<file path="src/rtl/product_accum.sv">
// Frame accumulator for signed 16-bit products: sums beats into a saturating
// ACC_W-bit register and offers one result per frame on a valid/ready port.
module product_accum #(
    parameter int ACC_W     = 24,
    parameter int MAX_BEATS = 8
) (
    input  logic             clk,
    input  logic             rst_n,
    input  logic             clear,
    input  logic             in_valid,
    output logic             in_ready,
    input  logic [15:0]      product,
    input  logic             in_last,
    output logic             out_valid,
    input  logic             out_ready,
    output logic [ACC_W-1:0] acc_out,
    output logic             out_ovf,
    output logic [7:0]       out_count
);

    typedef enum logic [1:0] {
        IDLE,
        ACCUM,
        HOLD
    } state_t;

    localparam logic [ACC_W-1:0] SAT_MAX = {1'b0, {(ACC_W-1){1'b1}}};
    localparam logic [ACC_W-1:0] SAT_MIN = {1'b1, {(ACC_W-1){1'b0}}};
    localparam logic [7:0]       MAX_CNT = 8'(MAX_BEATS);

    state_t           state, state_nxt;
    logic [ACC_W-1:0] acc, acc_nxt;
    logic [7:0]       count, count_nxt;
    logic             ovf, ovf_nxt;

    logic [ACC_W:0]   prod_ext;
    logic [ACC_W:0]   sum;
    logic             sum_ovf;
    logic             beat;

    // One guard bit above the accumulator exposes signed overflow as a
    // disagreement between the top two bits of the sum.
    assign prod_ext = {{(ACC_W+1-16){product[15]}}, product};
    assign sum      = {acc[ACC_W-1], acc} + prod_ext;
    assign sum_ovf  = sum[ACC_W] ^ sum[ACC_W-1];

    assign in_ready = (state != HOLD);
    assign beat     = in_valid && in_ready;

    always_comb begin
        // NOTE: every signal gets a default first so no path leaves it
        // unassigned, which would otherwise infer a latch.
        state_nxt = state;
        acc_nxt   = acc;
        count_nxt = count;
        ovf_nxt   = ovf;
        case (state)
            IDLE: begin
                if (beat) begin
                    acc_nxt   = prod_ext[ACC_W-1:0];
                    count_nxt = 8'd1;
                    ovf_nxt   = 1'b0;
                    state_nxt = (in_last || MAX_CNT == 8'd1) ? HOLD : ACCUM;
                end
            end
            ACCUM: begin
                if (beat) begin
                    if (sum_ovf) begin
                        acc_nxt = sum[ACC_W] ? SAT_MIN : SAT_MAX;
                        ovf_nxt = 1'b1;
                    end else begin
                        acc_nxt = sum[ACC_W-1:0];
                    end
                    count_nxt = count + 8'd1;
                    if (in_last || count_nxt == MAX_CNT) begin
                        state_nxt = HOLD;
                    end
                end
            end
            HOLD: begin
                if (out_ready) begin
                    state_nxt = IDLE;
                    acc_nxt   = '0;
                    count_nxt = 8'd0;
                    ovf_nxt   = 1'b0;
                end
            end
            default: state_nxt = IDLE;
        endcase
    end

    // NOTE: sequential state uses non-blocking assignments so every register
    // samples the pre-edge values regardless of statement order.
    always_ff @(posedge clk) begin
        if (!rst_n || clear) begin
            state <= IDLE;
            acc   <= '0;
            count <= 8'd0;
            ovf   <= 1'b0;
        end else begin
            state <= state_nxt;
            acc   <= acc_nxt;
            count <= count_nxt;
            ovf   <= ovf_nxt;
        end
    end

    // Result fields read as zero whenever no result is being offered.
    assign out_valid = (state == HOLD);
    assign acc_out   = out_valid ? acc   : '0;
    assign out_ovf   = out_valid ? ovf   : 1'b0;
    assign out_count = out_valid ? count : 8'd0;

endmodule

</file>
<file path="config.mk">
export PLATFORM = asap7
export DESIGN_NAME = product_accum
export DESIGN_NICKNAME = d
export VERILOG_FILES = /design/src/rtl/product_accum.sv
export SDC_FILE = /design/constraint.sdc
export NUM_CORES = 1
export LEC_CHECK = 0
export BUFFER_PORTS_ARGS = -buffer_cell BUFx3_ASAP7_75t_R
export CORE_UTILIZATION = 29
export CORNER = TC
export DETAILED_ROUTE_END_ITERATION = 10
export HOLD_SLACK_MARGIN = 3.0
export PLACE_DENSITY = 0.47
export SYNTH_ARGS = -nofsm -noshare
export SYNTH_HDL_FRONTEND = slang
export SYNTH_SLANG_ARGS = --single-unit
</file>
<file path="constraint.sdc">
# times in ps, capacitances in fF
create_clock -name clk -period 840 [get_ports clk]
set_input_delay 210 -clock clk [delete_from_list [all_inputs] [get_ports clk]]
set_output_delay 210 -clock clk [all_outputs]
set_load 10 [all_outputs]
</file>
==> impl_results.md <==
- Status: completed
- Total Routing Usage GR: 6.62%
- Critical Path AT: 732 ps
- Fill cells: 895
- Share of layout cells above drive strength 1: 43.7%
- Total CTS buffers: 5
- WL/cell: 2.23 µm
- Die height: 15.4 µm
- Rel. slew slack: 31.2%
- Routability cong.: 0.517
- Placed cells: 580
- Final Hold Fails: 0
- TritonCTS clock tree: done
- Seq/Total Area, Yosys: 19.5%
- Area of the multi-input gates: 37.3 µm²
- Top-area cell type share of the netlist area: 19.5%
- Setup Viol. Count Final: 0
- Via count: 4223
- Period utilization: 80.6%
- Non-Filler Instances: 588
- HP Class: reg2reg
- Tmin final: 677 ps
- Achievable frequency: 1480 MHz
- Die area: 238 µm²
- Register area: 10.2 µm²
- Htree depth: 2
- Top post-synthesis cells by area: DFFHQNx1, XNOR2x2, AND3x1, OA21x2, AO21x1
- Setup TNS: 0 ps
- Total of max-cap violations: 0
- Wl on M2: 572 µm
- Cts hold-fix bufs: 0
- Ys async rst share: 0%
- Routed wire length: 1310 µm
- Top-count cell post-synth: INVx1
- Post-synth cell types: 42
- First-pass GRT wire length: 2040 µm
- Deepest clock path buffer count: 2
- Mapped cell area: 52.3 µm²
- Area growth, synth to finish: 13.2%
- Pins Over Slew Limit: 0
- Primary FF master, synth: DFFHQNx1
- Final HPWL DP: 931 µm
- RSZ-0062 raised after global routing: false
- Via density per instance: 7.18
- Synth Register Bits: 35
- # rows: 49
- Vias in the first global route: 3973
- Post_cts resized: 0
- Wire length on M4: 64 µm
- CP max FO: 20
- Antenna Nets Post-Route: 0
- DRC: 0
- Synth Area per Inst: 0.115 µm²
- Starting Density: 29.5%
- Port bufs: 56
- Largest net degree at the start of global routing: 31
- Clock-pin slew on the worst setup and hold paths: 27 ps
- Nets@finish: 513
- Worst skew pair latency: 59 ps
- Sink Count: 35
- LEAKAGE: 55.4 nW
- Die X: 15.4 µm
- Required @ worst endpoint: 894 ps
- Drt first pass iters: 4
- Endpoint class of the critical path: register
- M3 WL: 634 µm
- Most common library cells after synthesis: INVx1, AND3x1, AO21x1
- YS warnings: 1
- Synthesized instance count: 455
- Pwr Density: 2760 mW/mm²
- IO Pins: 57
- Worst setup SP type: input pin
- Worst Tran Pin Value: 220 ps
- Worst vdd ir: 0.857 mV
- Core Region: 177 µm²
- DR iter-0 viols: 89
- Post-CTS Setup Inserts: 0
- CTS root buf: BUFx4
- Setup CP Type: in2reg
- Synthesized Nets: 479
- Clk_skew: 3.38 ps
- Leading area contributor after synthesis: DFFHQNx1
- # diodes: 0
- GRT overflow: 0
[layout make-up]
type,instances,area share [%]
inverter,49,3.82
timing repair buffer,57,8.43
tap,98,4.83
clock buffer,7,2.34
multi-input combinational,341,63.1
clock inverter,1,0.197
sequential,35,17.3
[registers in the layout, indices dropped and copies added (netlist names)]
name,count
ovf,1
state,2
count,8
acc,24
[cell families (layout without fill, tap and decap cells)]
| kind of cell | count (synthesis) | count (layout) | share of synthesized area (%) |
|---|---|---|---|
| AO/OA/AOI/OAI | 140 | 140 | 29.7 |
| flip-flops | 35 | 35 | 19.5 |
| AND/OR/NAND/NOR | 153 | 153 | 27.0 |
| adder cells (fa/ha/maj) | 7 | 7 | 2.04 |
| XOR/XNOR | 41 | 41 | 12.6 |
| buffers and inverters | 79 | 114 | 9.04 |
[report_power, final]
part	switching (W)	internal [W]
combinational	0.0000257	0.0000260
sequential	0.00000279	0.0000515
clock	0.0000220	0.0000353
total	0.0000505	0.000113
[worst max-delay path: stages]
cell and delay, ps:
BUFx3 19, AO222x2 43, OA211x2 40, AO21x2 32
AO21x1 23, OA21x2 27, NAND3x1 20, AND5x1 42
OA21x2 25, FAx1 78, OA21x2 71, AO21x1 32
AO221x1 29, OA211x2 35
[per-layer routing]
metal / share of wire [%] / GRT usage [%]
M7: 0 / 0
M3: 48 / 13.3
M5: 3.0 / 1.73
M2: 44 / 15.2
M4: 4.9 / 1.79
M6: 0 / 0
[per-stage QoR]
step | instance area [µm²] | setup slack (ps) | utilization, % | hold WS, ps | power [W]
3_3_place_gp | 57.6 | 106 | 32.5 | 71.8 | 0.000108
6_report | 59.1 | 163 | 33.4 | 71.3 | 0.000163
3_5_place_dp | 57.6 | 101 | 32.5 | 70.9 | 0.000108
4_1_cts | 59.1 | 166 | 33.4 | 70.9 | 0.000164
5_1_grt | 59.1 | 153 | 33.4 | 73.6 | 0.000168
2_1_floorplan | 52.3 | 137 | - | 68.6 | 0.000101
[worst paths after layout]
check | startpoint | end | slack (ps) | cells after the start
max | product[1] | acc[0] | 163 | 14
min | ovf | ovf | 71 | 2
max reg2reg | acc[2] | acc[0] | 249 | 14
min reg2reg | ovf | ovf | 71 | 2
[layout by cell type (no fill, tap or decap), types with 6 or more instances in the layout]
cell type   n
AND2x2     23
AND3x1     42
AO21x1     39
AO221x1    10
BUFx3      57
DFFHQNx1   35
INVx1      44
NAND2x1    23
NOR2x1     16
OA211x2    27
OA21x2     34
OR2x2       8
OR3x1      19
OR4x1       6
XNOR2x2    29
XOR2x2     10
No activity file was read; power rests on OpenSTA's default activity.
